--- src/rtl/dffasr_stim_pkg.sv ---
// Shared types and constants for the async set/reset flip-flop stimulus sequencer.
package dffasr_stim_pkg;

   typedef enum logic [1:0] {
      LOAD0 = 2'b00,
      LOAD1 = 2'b01,
      RESET = 2'b10,
      SET   = 2'b11
   } op_e;

   typedef enum logic [2:0] {
      IDLE,
      DRIVE,
      CLK_HI,
      CLK_LO,
      PULSE,
      RECOV,
      SAMPLE
   } state_e;

   // LOAD sequence: setup, clock high, hold, then the sample cycle.
   localparam int unsigned LOAD_SETUP_CYC = 1;
   localparam int unsigned LOAD_CLKHI_CYC = 1;
   localparam int unsigned LOAD_HOLD_CYC  = 1;
   localparam int unsigned LOAD_RSP_LAT   = LOAD_SETUP_CYC + LOAD_CLKHI_CYC + LOAD_HOLD_CYC + 1;

   function automatic int unsigned cnt_width(input int unsigned max_cyc);
      return (max_cyc > 1) ? $clog2(max_cyc) : 1;
   endfunction

   // Cycles from acceptance to rsp_valid for a given op.
   function automatic int unsigned op_latency(input op_e op, input int unsigned pw_cyc,
                                              input int unsigned rec_cyc);
      return op[1] ? (pw_cyc + rec_cyc + 1) : LOAD_RSP_LAT;
   endfunction

endpackage

--- src/rtl/dffasr_stim_timer.sv ---
// Loadable down-counter timing the async pulse and recovery windows.
module dffasr_stim_timer
   import dffasr_stim_pkg::*;
#(
   parameter  int unsigned MAX_CYC = 2,
   localparam int unsigned CNT_W   = cnt_width(MAX_CYC)
) (
   input  logic             CLK,
   input  logic             RSTB,
   input  logic             load,
   input  logic [CNT_W-1:0] load_val,
   output logic             done
);

   logic [CNT_W-1:0] cnt;

   // Loading N-1 makes done rise in the Nth cycle after the load edge.
   always_ff @(posedge CLK or negedge RSTB) begin
      if (!RSTB) begin
         cnt <= '0;
      end else if (load) begin
         cnt <= load_val;
      end else if (cnt != '0) begin
         cnt <= cnt - 1'b1;
      end
   end

   assign done = (cnt == '0);

endmodule

--- src/rtl/dffasr_stim_ctrl.sv ---
// Command-driven stimulus/check sequencer for one async set/reset flip-flop cell.
module dffasr_stim_ctrl
   import dffasr_stim_pkg::*;
#(
   parameter int unsigned PW_CYC  = 2,
   parameter int unsigned REC_CYC = 2,
   parameter int unsigned ERR_W   = 8
) (
   input  logic             CLK,
   input  logic             RSTB,
   input  logic             cmd_valid,
   output logic             cmd_ready,
   input  logic [1:0]       cmd_op,
   output logic             rsp_valid,
   output logic             rsp_pass,
   output logic             rsp_q,
   output logic [ERR_W-1:0] err_cnt,
   output logic             dut_d,
   output logic             dut_clk,
   output logic             dut_rstb,
   output logic             dut_setb,
   input  logic             dut_q,
   input  logic             dut_qn
);

   if (PW_CYC < 1) begin : g_bad_pw
      $error("dffasr_stim_ctrl: PW_CYC must be >= 1");
   end
   if (REC_CYC < 1) begin : g_bad_rec
      $error("dffasr_stim_ctrl: REC_CYC must be >= 1");
   end

   localparam int unsigned TMR_MAX = (PW_CYC > REC_CYC) ? PW_CYC : REC_CYC;
   localparam int unsigned TMR_W   = cnt_width(TMR_MAX);

   state_e           state;
   op_e              op;
   logic             tmr_load;
   logic [TMR_W-1:0] tmr_val;
   logic             tmr_done;
   logic             exp_q;
   logic             chk_pass;
   logic             enter_sample;

   assign cmd_ready = (state == IDLE);

   // For every op the expected Q equals op bit 0 (LOAD1 and SET give 1).
   assign exp_q    = op[0];
   assign chk_pass = (dut_q === exp_q) && (dut_qn === ~exp_q);

   assign enter_sample = (state == CLK_LO) || ((state == RECOV) && tmr_done);

   always_comb begin
      tmr_load = 1'b0;
      tmr_val  = TMR_W'(PW_CYC - 1);
      if ((state == IDLE) && cmd_valid && cmd_op[1]) begin
         tmr_load = 1'b1;
      end else if ((state == PULSE) && tmr_done) begin
         tmr_load = 1'b1;
         tmr_val  = TMR_W'(REC_CYC - 1);
      end
   end

   dffasr_stim_timer #(
      .MAX_CYC (TMR_MAX)
   ) u_timer (
      .CLK      (CLK),
      .RSTB     (RSTB),
      .load     (tmr_load),
      .load_val (tmr_val),
      .done     (tmr_done)
   );

   always_ff @(posedge CLK or negedge RSTB) begin
      if (!RSTB) begin
         state     <= IDLE;
         op        <= LOAD0;
         rsp_valid <= 1'b0;
         rsp_pass  <= 1'b0;
         rsp_q     <= 1'b0;
         err_cnt   <= '0;
         dut_d     <= 1'b0;
         dut_clk   <= 1'b0;
         dut_rstb  <= 1'b1;
         dut_setb  <= 1'b1;
      end else begin
         rsp_valid <= 1'b0;
         unique case (state)
            IDLE: begin
               if (cmd_valid) begin
                  op <= op_e'(cmd_op);
                  if (!cmd_op[1]) begin
                     dut_d <= cmd_op[0];
                     state <= DRIVE;
                  end else begin
                     // Only one of the async pins is ever pulled low.
                     dut_rstb <= cmd_op[0];
                     dut_setb <= ~cmd_op[0];
                     state    <= PULSE;
                  end
               end
            end
            DRIVE: begin
               dut_clk <= 1'b1;
               state   <= CLK_HI;
            end
            CLK_HI: begin
               dut_clk <= 1'b0;
               state   <= CLK_LO;
            end
            CLK_LO: begin
               state <= SAMPLE;
            end
            PULSE: begin
               if (tmr_done) begin
                  dut_rstb <= 1'b1;
                  dut_setb <= 1'b1;
                  state    <= RECOV;
               end
            end
            RECOV: begin
               if (tmr_done) begin
                  state <= SAMPLE;
               end
            end
            SAMPLE: begin
               state <= IDLE;
            end
            default: begin
               state <= IDLE;
            end
         endcase

         if (enter_sample) begin
            rsp_valid <= 1'b1;
            rsp_q     <= dut_q;
            rsp_pass  <= chk_pass;
            if (!chk_pass && (err_cnt != '1)) begin
               err_cnt <= err_cnt + 1'b1;
            end
         end
      end
   end

endmodule

--- config.mk ---
export PLATFORM = ihp-sg13g2
export DESIGN_NAME = dffasr_stim_ctrl
export DESIGN_NICKNAME = d
export VERILOG_FILES = /design/src/rtl/dffasr_stim_pkg.sv /design/src/rtl/dffasr_stim_timer.sv /design/src/rtl/dffasr_stim_ctrl.sv
export SDC_FILE = /design/constraint.sdc
export NUM_CORES = 1
export LEC_CHECK = 0
export BUFFER_PORTS_ARGS = -buffer_cell sg13g2_buf_4
export CORE_AREA = 20 20 84 87
export CTS_BUF_LIST = sg13g2_buf_8
export CTS_CLUSTER_DIAMETER = 30
export DETAILED_ROUTE_END_ITERATION = 7
export DIE_AREA = 0 0 104 107
export PLACE_DENSITY = 0.69
export SLEW_MARGIN = 25
export SYNTH_ARGS = -nofsm -noshare
export SYNTH_HDL_FRONTEND = slang
export SYNTH_SLANG_ARGS = --single-unit
--- constraint.sdc ---
create_clock -name CLK -period 2.85 [get_ports CLK]
set_clock_uncertainty 0.05 [all_clocks]
set_input_delay 0.57 -clock CLK [delete_from_list [all_inputs] [get_ports CLK]]
set_output_delay 0.57 -clock CLK [all_outputs]
set_load 0.02 [all_outputs]
### Yosys cells after proc, flatten, opt, wreduce, memory -nomap -nowiden

Cells that the tools add are included.

| storage, ports and cells | value |
|---|---|
| flip-flop bits (word level) | 20 |
| input port bits | 7 |
| logic and storage cells | 63 |

| cells by class | value |
|---|---|
| add/sub/neg operators | 2 |
| equality and inequality tests | 12 |
| muxes and demuxes | 18 |
| bitwise logic cells | 4 |
| reduce and logical (&&, ||, !) cells | 16 |

Operator list:

| operator | count |
|---|---|
| $pmux 3 s6 | 1 |
| $mux 3 | 4 |
| $mux 1 | 10 |
| $add 8x1->8 const B | 1 |
| $ne 8x8->1 const B | 1 |
| $eq 3x2->1 const B | 2 |
| $eq 3x3->1 const B | 2 |
| $logic_and 1x1->1 | 6 |
| $ne 2x2->1 const B | 3 |
| $pmux 1 s2 | 3 |
| $reduce_and 3->1 | 2 |
| $not 1->1 | 4 |
| $reduce_and 2->1 | 2 |
| $reduce_and 4->1 | 1 |
| $reduce_bool 2->1 | 2 |
| $eq 3x1->1 const B | 1 |
| $logic_not 3->1 | 1 |
| $eqx 1x1->1 | 2 |
| $ne 2x1->1 const B | 1 |
| $logic_not 1->1 | 1 |
| $logic_or 1x1->1 | 1 |
| $sub 1x1->1 const B | 1 |

### Longest topological paths before layout

Gate-level depths: netlist of run 1.

| logic depth | value |
|---|---|
| depth in word-level cells | 6 |
| gate-level depth with buffers | 6 |

### Cells and area by module

A second synthesis of run 1 with hierarchy kept.

| unflattened totals | value |
|---|---|
| cells, all modules | 97 |
| area total of the unflattened synthesis | 1801.7 um^2 |

Modules (own cells, without submodules):

| module | instances | cells each | area an instance (um^2) |
|---|---|---|---|
| dffasr_stim_ctrl | 1 | 94 | 1738.2 |
| dffasr_stim_timer | 1 | 3 | 63.5 |

### Worst setup path before layout of run 1

Ideal clock, no wire load.

| path | value |
|---|---|
| kind | in2reg |
| from | input port dut_q |
| to | register err_cnt[3] |
| library setup time | 0.122 ns |
| data arrival time | 1.148 ns |
| data required time | 2.678 ns |
| slack | 1.529 ns |
| cell stages on the path | 5 |
| path buffers | 1 |
| cells stage by stage | nand2b_1 > o21ai_1 > buf_1 > nor4_1 > mux2_1 |

| between the ends | value |
|---|---|
| word-level cells in the longest chain between the ends | 5 |

RTL lines:

| item | line | source |
|---|---|---|
| start, declared | dffasr_stim_ctrl.sv:22 | `input logic dut_q,` |
| $eqx 1x1->1 | dffasr_stim_ctrl.sv:49 | `assign chk_pass = (dut_q === exp_q) && (dut_qn === ~exp_q);` |
| $logic_and 1x1->1 | dffasr_stim_ctrl.sv:49 |  |
| $logic_not 1->1 | dffasr_stim_ctrl.sv:138 | `if (!chk_pass && (err_cnt != '1)) begin` |
| $logic_and 1x1->1 | dffasr_stim_ctrl.sv:138 |  |
| $reduce_and 2->1 (no source line) | -- |  |
| end signal, assigned | dffasr_stim_ctrl.sv:139 | `err_cnt <= err_cnt + 1'b1;` |
| end, declared | dffasr_stim_ctrl.sv:17 | `output logic [ERR_W-1:0] err_cnt,` |

Every way passes these cells.
A chain may end at the register's enable or synchronous reset.

### Worst setup path in the final report of run 1

| path | value |
|---|---|
| from | register state[0] |
| to | register err_cnt[3] |

| between the ends | value |
|---|---|
| word-level cells in the longest chain between the ends | 4 |

RTL lines:

| item | line | source |
|---|---|---|
| start, declared | dffasr_stim_ctrl.sv:36 | `state_e state;` |
| start signal, assigned | dffasr_stim_ctrl.sv:76 | `state <= IDLE;` |
| start signal, assigned | dffasr_stim_ctrl.sv:94 | `state <= DRIVE;` |
| start signal, assigned | dffasr_stim_ctrl.sv:99 | `state <= PULSE;` |
| $eq 3x3->1 | dffasr_stim_ctrl.sv:51 | `assign enter_sample = (state == CLK_LO) \|\| ((state == RECOV) && tmr_done);` |
| $logic_and 1x1->1 | dffasr_stim_ctrl.sv:51 |  |
| $logic_or 1x1->1 * | dffasr_stim_ctrl.sv:51 |  |
| $reduce_and 2->1 (no source line) * | -- |  |

Mark *: on every way between the ends. The rest lies on a longest branch, timed or not.

==> metrics.txt, run 1 <==
status=complete, no violations; core area=4100 um^2; fin nets=140; Hold Path Class=flop to flop; Crit path required time=2820 ps; Netlist Area Pre-Place=1830 um^2; GR Overflow Total=0; CP max stage delay=200 ps; syn_nets=109; Slew Viols, Final=0; Post-DRT Antenna Nets=0; drt drc=0; Initial Util=44.6%; CP max FO=8; die area=11,100 um^2; Worst Setup End Kind=flop; Final setup viols=0; crit path cell chain=buf_1 -> nor2b_2 -> a22oi_1 -> buf_1 -> nor4_1 -> mux2_1; Ports=23; Crit path max-delay family=simple AND/OR/NAND/NOR gates; DR vias=783; DP HPWL=2400 um; post-DR wirelength/cell=22.8 um; drt pass-1 iters=4; hold path depth=2; fmax=720 MHz; switching part of the total power=26.8%; Setup TNS=0 ps; drt total wl=2990 um; Gate Count Post-Synth=102; Reg power frac=51.6%; commonest non-fill, non-tap cell in the layout=buf_4; DR iter-0 viols=47; antenna violations before repair=0; syn_area_per_cell=17.9 um^2; # Post-CTS Setup Buffers=0; Hold Crit Endpoint=rsp_pass; Critical Path Slowest Stage Cell=mux2_1; Setup WS pre-CTS=1390 ps; largest net degree at the start of global routing=9; max-cap violations=0; PwrDens=519 nW/um^2; worst reg2reg path startpoint=state[0]; diode count=0; vias in the first global route=730; clk sinks=20; Final period util=48.7%; CTS tree=built; Net Sw Power=0.000313 W; Num CTS Buffers=5; largest cells by area after synthesis=dfrbpq_1, mux2_1, o21ai_1, inv_1, nor3_1; worst setup margin=1460 ps; Yosys top cell by area=dfrbpq_1; n_taps=0; Top FF cell, synth=dfrbpq_1; post-synth cell types=26; Hold Vio Cnt, Final=0; Max-slew headroom=85.4%; share of layout cells above drive strength 1=22.1%; H-Tree Level Count=2; Crit. path cell count=6; first-pass GRT wire length=4800 um; Clock Latency Late Sink=140 ps; CP most frequent cell=buf_1; Root Buffer=buf_8; crit path launch type=flop; Comb power frac=31.5%; clock network fraction of design power=17.0%; top cell type's share of synthesized area=53.6%; Seq cells post-synth=20; # resized after CTS=0; Worst Reg-to-Reg Cells=6; yosys warns=1; leakage power=129 nW; RSZ-0062 raised after global routing=false; CP arrival=1360 ps; clk buf depth=2; Worst Path Buf+Inv=2; PortBufs=22; Vias/cell=5.98; Die Wd=104 um; Worst Hold Launch=rsp_pass; Worst-path clk slew=20 ps; cell-internal power=0.000854 W; Final min period=1390 ps; cts hold-fix bufs=0; gpl congestion=0.494; Seq/Total Area, Yosys=53.6%; critical setup path kind=flop to flop; Reg2Reg Setup Slack=1460 ps; pins over their fanout limit=0; area grow syn2layout=22.9%; Max VDD drop=0.00416 V; Global Route Usage Sum=4.20%; number of core rows=17; Slew @ Worst Pin=365 ps; commonest cells after routing, fill and taps aside=buf_4, dfrbpq_1, inv_1; die height=107 um; RR Endpoint=err_cnt[3]
[per-layer routing]
| metal | share of wire, % | vias to the layer above | wire length, um | GRT usage (%) |
|---|---|---|---|---|
| Metal1 | - | 420 | - | - |
| Metal2 | 54 | 335 | 1610 | 11.6 |
| Metal3 | 42 | 28 | 1250 | 6.04 |
| Metal4 | 4.4 | 0 | 131 | 0.0921 |
| Metal5 | 0 | - | 0 | 0 |
[through the flow]
step	total power, W	hold WS (ps)	utilization [%]	instance area [um^2]	cells
6_report	0.00117	243	54.8	2250	131
3_3_place_gp	0.000966	234	51.9	2130	126
5_1_grt	0.00124	274	54.8	2250	131
2_1_floorplan	0.000841	249	-	1830	102
3_5_place_dp	0.000980	237	51.9	2130	126
4_1_cts	0.00118	244	54.8	2250	131
[layout make-up]
| cell class | instances | area, um^2 |
|---|---|---|
| repair buffers | 29 | 370 |
| clock buffers | 5 | 118 |
| inverters | 12 | 65.3 |
| fillers | 227 | 1850 |
| flip-flops and latches | 20 | 980 |
| multi-input cells | 65 | 715 |
[how the worst max path moves through the flow]
| stage | from | end |
|---|---|---|
| 2_1_floorplan | dut_q | err_cnt[3] |
| 3_5_place_dp | dut_qn | err_cnt[3] |
| 6_report | state[0] | err_cnt[3] |
| 4_1_cts | state[0] | err_cnt[3] |
| 3_3_place_gp | dut_q | err_cnt[3] |
| 5_1_grt | state[0] | err_cnt[3] |
[worst reg2reg max path, stage delays in order, from the launching register on]
cell,delay [ps]
dfrbpq_1,180
buf_1,160
nor2b_2,170
a22oi_1,160
buf_1,170
nor4_1,190
mux2_1,200
[synth_stat cells (2+ instances only)]
cell type  count
dfrbpq_1      20
inv_1         12
mux2_1        11
o21ai_1        9
nor2_1         7
nand2_1        6
nor3_1         6
a21oi_1        4
and2_1         3
nand2b_1       3
nor4_1         3
buf_4          2
nand4_1        2
xor2_1         2
[cell families after synthesis]
group                     synth area share (%)
AOI/OAI and AO/OA                         7.74
xor gates and xnor gates                  1.59
buffers and inverters                     7.34
DFF                                       53.6
muxes                                     10.9
and+or+nand+nor                           18.8
[flip-flops by register name, indices dropped and copies added (netlist names)]
register / count
dut_d: 1
state: 3
rsp_valid: 1
rsp_q: 1
dut_setb: 1
dut_rstb: 1
err_cnt: 8
u_timer.cnt: 1
rsp_pass: 1
dut_clk: 1
op: 1
[power groups by stage]
stage / logic, W / clock network, W / registers (W)
after detailed placement: 0.000371 / 0 / 0.000609
after floorplan: 0.000219 / 0 / 0.000622
final: 0.000367 / 0.000198 / 0.000602
after global placement: 0.000362 / 0 / 0.000604
after global routing: 0.000403 / 0.000219 / 0.000614
after CTS: 0.000373 / 0.000204 / 0.000606
Note: power is estimated with default switching activity, not from simulation.
==> inputs of run 2 (changes only) <==
- clock period: 2.85 -> 1.3 ns (I/O delays scaled with it)
==> metrics.txt, run 2 (synthesis results as in run 1) <==
Final period util=89.1% (+40 points); Max-slew headroom=85.4% (about the same); crit path cell chain=nor2b_2 -> a22oi_1 -> buf_1 -> nor2_1 -> mux2_1; vias in the first global route=789 (+8.1%); H-Tree Level Count=2 (unchanged); Final setup viols=0 (unchanged); PortBufs=22 (unchanged); max reg flops=8 (unchanged); FF/Latch Area=980 um^2 (unchanged); Post-DRT Antenna Nets=0 (unchanged); Clock Latency Late Sink=140 ps (about the same); antenna violations before repair=0 (unchanged); commonest non-fill, non-tap cell in the layout=buf_4; clk sinks=20 (unchanged); die height=107 um (unchanged); placed cells=126 (unchanged); DP HPWL=2350 um (-2.1%); fin nets=140 (unchanged); CP arrival=1130 ps (-230 ps); first-pass GRT wire length=4930 um (+2.9%); CTS tree=built; number of core rows=17 (unchanged); status=complete, no violations; drt total wl=2990 um (unchanged); Initial Util=44.6% (unchanged); critical setup path kind=flop to flop; Global Route Usage Sum=4.27% (+0.067 points); # Post-CTS Setup Buffers=0 (unchanged); post-DR wirelength/cell=22.8 um (unchanged); DR iter-0 viols=83 (+77%); cts hold-fix bufs=0 (unchanged); Root Buffer=buf_8; Die Wd=104 um (unchanged); Hold Path Class=flop to flop; Max VDD drop=0.00772 V (+86%); Critical Path Slowest Stage Cell=dfrbpq_1; Top reg by flops=err_cnt; DR vias=784 (+0.13%); diode count=0 (unchanged); # resized after CTS=0 (unchanged); crit path launch type=flop; drt pass-1 iters=4 (unchanged); Largest regs=err_cnt (8), state (3); fmax=863 MHz (+20%); Hold Vio Cnt, Final=0 (unchanged); clk buf depth=2 (unchanged); gpl congestion=0.488 (-1.1%); RSZ-0062 raised after global routing=false; area of the multi-input gates=715 um^2 (unchanged); n_taps=0 (unchanged); commonest cells after routing, fill and taps aside=buf_4, dfrbpq_1, inv_1; share of layout cells above drive strength 1=22.1% (unchanged); Layout Utilization=54.8% (unchanged); Vias/cell=5.98 (+0.13%); Slew @ Worst Pin=365 ps (-0.177 ps); Setup TNS=0 ps (unchanged); Final min period=1160 ps (-231 ps); drt drc=0 (unchanged); Slew Viols, Final=0 (unchanged); max-cap violations=0 (unchanged); PwrDens=1140 nW/um^2 (+120%); Num CTS Buffers=5 (unchanged); area grow syn2layout=22.9% (unchanged); Worst-path clk slew=20 ps (about the same); die area=11,100 um^2 (unchanged); Layout Cells excl Fill=131 (unchanged); pins over their fanout limit=0 (unchanged); Ports=23 (unchanged); CP max stage delay=200 ps (about the same); largest net degree at the start of global routing=9 (unchanged); CP max FO=7 (-1); Crit path required time=1270 ps (-1550 ps); core area=4100 um^2 (unchanged); FILL cells=218 (-4.0%); Worst Setup End Kind=flop; leakage power=133 nW (+2.8%); GR Overflow Total=0 (unchanged)
[run 2: critical path, delay by kind of cell (launching register included)]
family,cells,cell delay (ps)
multiplexers,1,180
buffers and inverters,1,160
AO/OA/AOI/OAI,1,190
AND/OR/NAND/NOR,2,260
flip-flops,1,200
[run 2: final timing paths]
path	from	to	slack, ps	depth (start not counted)
worst max-delay path	state[0]	err_cnt[0]	140	5
worst min-delay path	rsp_pass	rsp_pass	250	2
worst max register to register	state[0]	err_cnt[0]	140	5
worst min register to register	rsp_pass	rsp_pass	250	2
max in group asynchronous	RSTB	err_cnt[6]	650	2
min in group asynchronous	RSTB	dut_setb	270	1
[run 2: layout make-up]
class                   instances  area share (%)
clock buffers                   5            5.25
inverters                      12            2.91
repair buffers                 29            16.5
flip-flops and latches         20            43.6
multi-input cells              65            31.8
[run 2: power by group]
part | switching (W) | total, W | internal [W]
registers | 0.000144 | 0.00132 | 0.00118
logic | 0.000389 | 0.000803 | 0.000413
clock network | 0.000146 | 0.000429 | 0.000283
[run 2: stage by stage]
stage	power, W	cell area (um^2)	hold slack (ps)	setup WS (ps)
finish	0.00256	2250	245	141
global placement	0.00212	2130	235	157
floorplan	0.00184	1830	249	261
global route	0.00271	2250	261	54.1
detailed placement	0.00214	2130	238	133
CTS	0.00258	2250	246	143
[run 2: routing by layer]
metal / global-route usage, % / wire length (um)
Metal5: 0 / 0
Metal4: 0 / 74
Metal3: 6.53 / 1270
Metal2: 11.3 / 1650
==> inputs of run 3 (changes only) <==
- ABC_CLOCK_PERIOD_IN_PS: unset -> 1300
- CORE_AREA: 20 20 84 87 -> 30 30 94 97
- DIE_AREA: 0 0 104 107 -> 0 0 124 127
==> metrics.txt, run 3 (synthesis results as in run 1) <==
wire length on Metal3=1440 um (+14%); leakage power=126 nW (-4.9%); largest net degree at the start of global routing=9 (unchanged); Metal4 Routed Length=15 um (-80%); drt drc=0 (unchanged); Setup WS pre-CTS=111 ps (-22.0 ps); DP HPWL=2600 um (+11%); Die Wd=124 um (+19%); Max VDD drop=0.00590 V (-24%); CP max FO=7 (unchanged); die height=127 um (+19%); H-Tree Level Count=2 (unchanged); area grow syn2layout=23.4%; pins over their fanout limit=0 (unchanged); diode count=0 (unchanged); DR vias=758 (-3.3%); worst hold margin=242 ps (-3.34 ps); Slew @ Worst Pin=373 ps (+7.59 ps); clk buf depth=2 (unchanged); commonest non-fill, non-tap cell in the layout=buf_4; Ports=23 (unchanged); Largest regs=err_cnt (8), state (3); CP arrival=1100 ps (-30 ps); Max-slew headroom=85.1% (-0.30 points); drt pass-1 iters=4 (unchanged); placed cells=127 (+0.79%); Hold Path Class=flop to flop; PortBufs=22 (unchanged); Reg2Reg Setup Slack=170 ps (+20 ps); RR Endpoint=err_cnt[3]; cts hold-fix bufs=0 (unchanged); wl on Metal2=1710 um (+3.6%); PwrDens=1140 nW/um^2 (+0.20%); n_taps=0 (unchanged); Clock Latency Late Sink=140 ps (about the same); CTS tree=built; Initial Util=44.9% (+0.34 points); fmax=881 MHz (+2.1%); # Post-CTS Setup Buffers=0 (unchanged); worst reg2reg path startpoint=state[2]; Post-DRT Antenna Nets=0 (unchanged); Global Route Usage Sum=2.87% (-1.4 points); max reg flops=8 (unchanged); Hold Vio Cnt, Final=0 (unchanged); Worst Reg-to-Reg Cells=4 (-1); CP startpoint=state[2]; critical setup path kind=flop to flop; Crit path required time=1270 ps (about the same); first-pass GRT wire length=4850 um (-1.6%); Slew Viols, Final=0 (unchanged); commonest cells after routing, fill and taps aside=buf_4, dfrbpq_1, inv_1; gpl congestion=0.499 (+2.2%); Layout Cells excl Fill=132 (+0.76%); crit path launch type=flop; share of layout cells above drive strength 1=22.7% (+0.59 points); # resized after CTS=0 (unchanged); Top reg by flops=err_cnt; Worst Setup End Kind=flop; die area=15,700 um^2 (+42%); drt total wl=3170 um (+5.8%); Root Buffer=buf_8; Worst-path clk slew=20 ps (about the same); Critical Path Sink=err_cnt[3]; clk sinks=20 (unchanged); fin nets=141 (+0.71%); Final min period=1130 ps (-24.1 ps); core area=4070 um^2 (-0.75%); vias in the first global route=776 (-1.6%); antenna violations before repair=0 (unchanged); Num CTS Buffers=5 (unchanged); status=complete, no violations; RSZ-0062 raised after global routing=false; GR Overflow Total=0 (unchanged); Vias/cell=5.74 (-4.0%); Final period util=87.3% (-1.9 points); Setup TNS=0 ps (unchanged); worst setup margin=165 ps (+24.1 ps); max-cap violations=0 (unchanged); number of core rows=17 (unchanged); Final setup viols=0 (unchanged); DR iter-0 viols=38 (-54%); post-DR wirelength/cell=24.0 um (+5.0%)
[run 3: metrics by stage]
| stage | total power [W] | util, % | cell area, um^2 |
|---|---|---|---|
| 3_3_place_gp | 0.00215 | 52.5 | 2140 |
| 3_5_place_dp | 0.00217 | 52.5 | 2140 |
| 4_1_cts | 0.00260 | 55.4 | 2260 |
| 6_report | 0.00257 | 55.4 | 2260 |
| 5_1_grt | 0.00271 | 55.4 | 2260 |
| 2_1_floorplan | 0.00184 | - | 1830 |
[run 3: metal layers]
layer	vias up	GRT usage [%]	share of wire [%]
Metal1	422	-	-
Metal2	329	6.84	54
Metal3	7	4.88	46
Metal4	0	0	0.47
Metal5	-	0	0
[run 3: layout make-up]
| type | count | area [um^2] |
|---|---|---|
| inverters | 12 | 65.3 |
| flip-flops and latches | 20 | 980 |
| multi-input cells | 65 | 715 |
| fillers | 237 | 1810 |
| clock buffers | 5 | 118 |
| repair buffers | 30 | 379 |
[run 3: power by group]
group / internal (W) / switching, W
combinational: 0.000423 / 0.000393
sequential: 0.00118 / 0.000146
clock: 0.000283 / 0.000148
[run 3: critical path: stages (launching register included)]
cell and delay [ps]:
dfrbpq_1 240, and2_1 110, a22oi_1 180, nor4_1 240, mux2_1 200
[run 3: how the worst min path moves through the flow]
stage	startpoint	end	slack [ps]	cells after the start
CTS	rsp_pass	rsp_pass	250	2
detailed placement	rsp_pass	rsp_pass	240	2
floorplan	dut_rstb	dut_rstb	250	1
finish	rsp_pass	rsp_pass	240	2
global route	RSTB	dut_setb	260	1
global placement	rsp_pass	rsp_pass	240	2
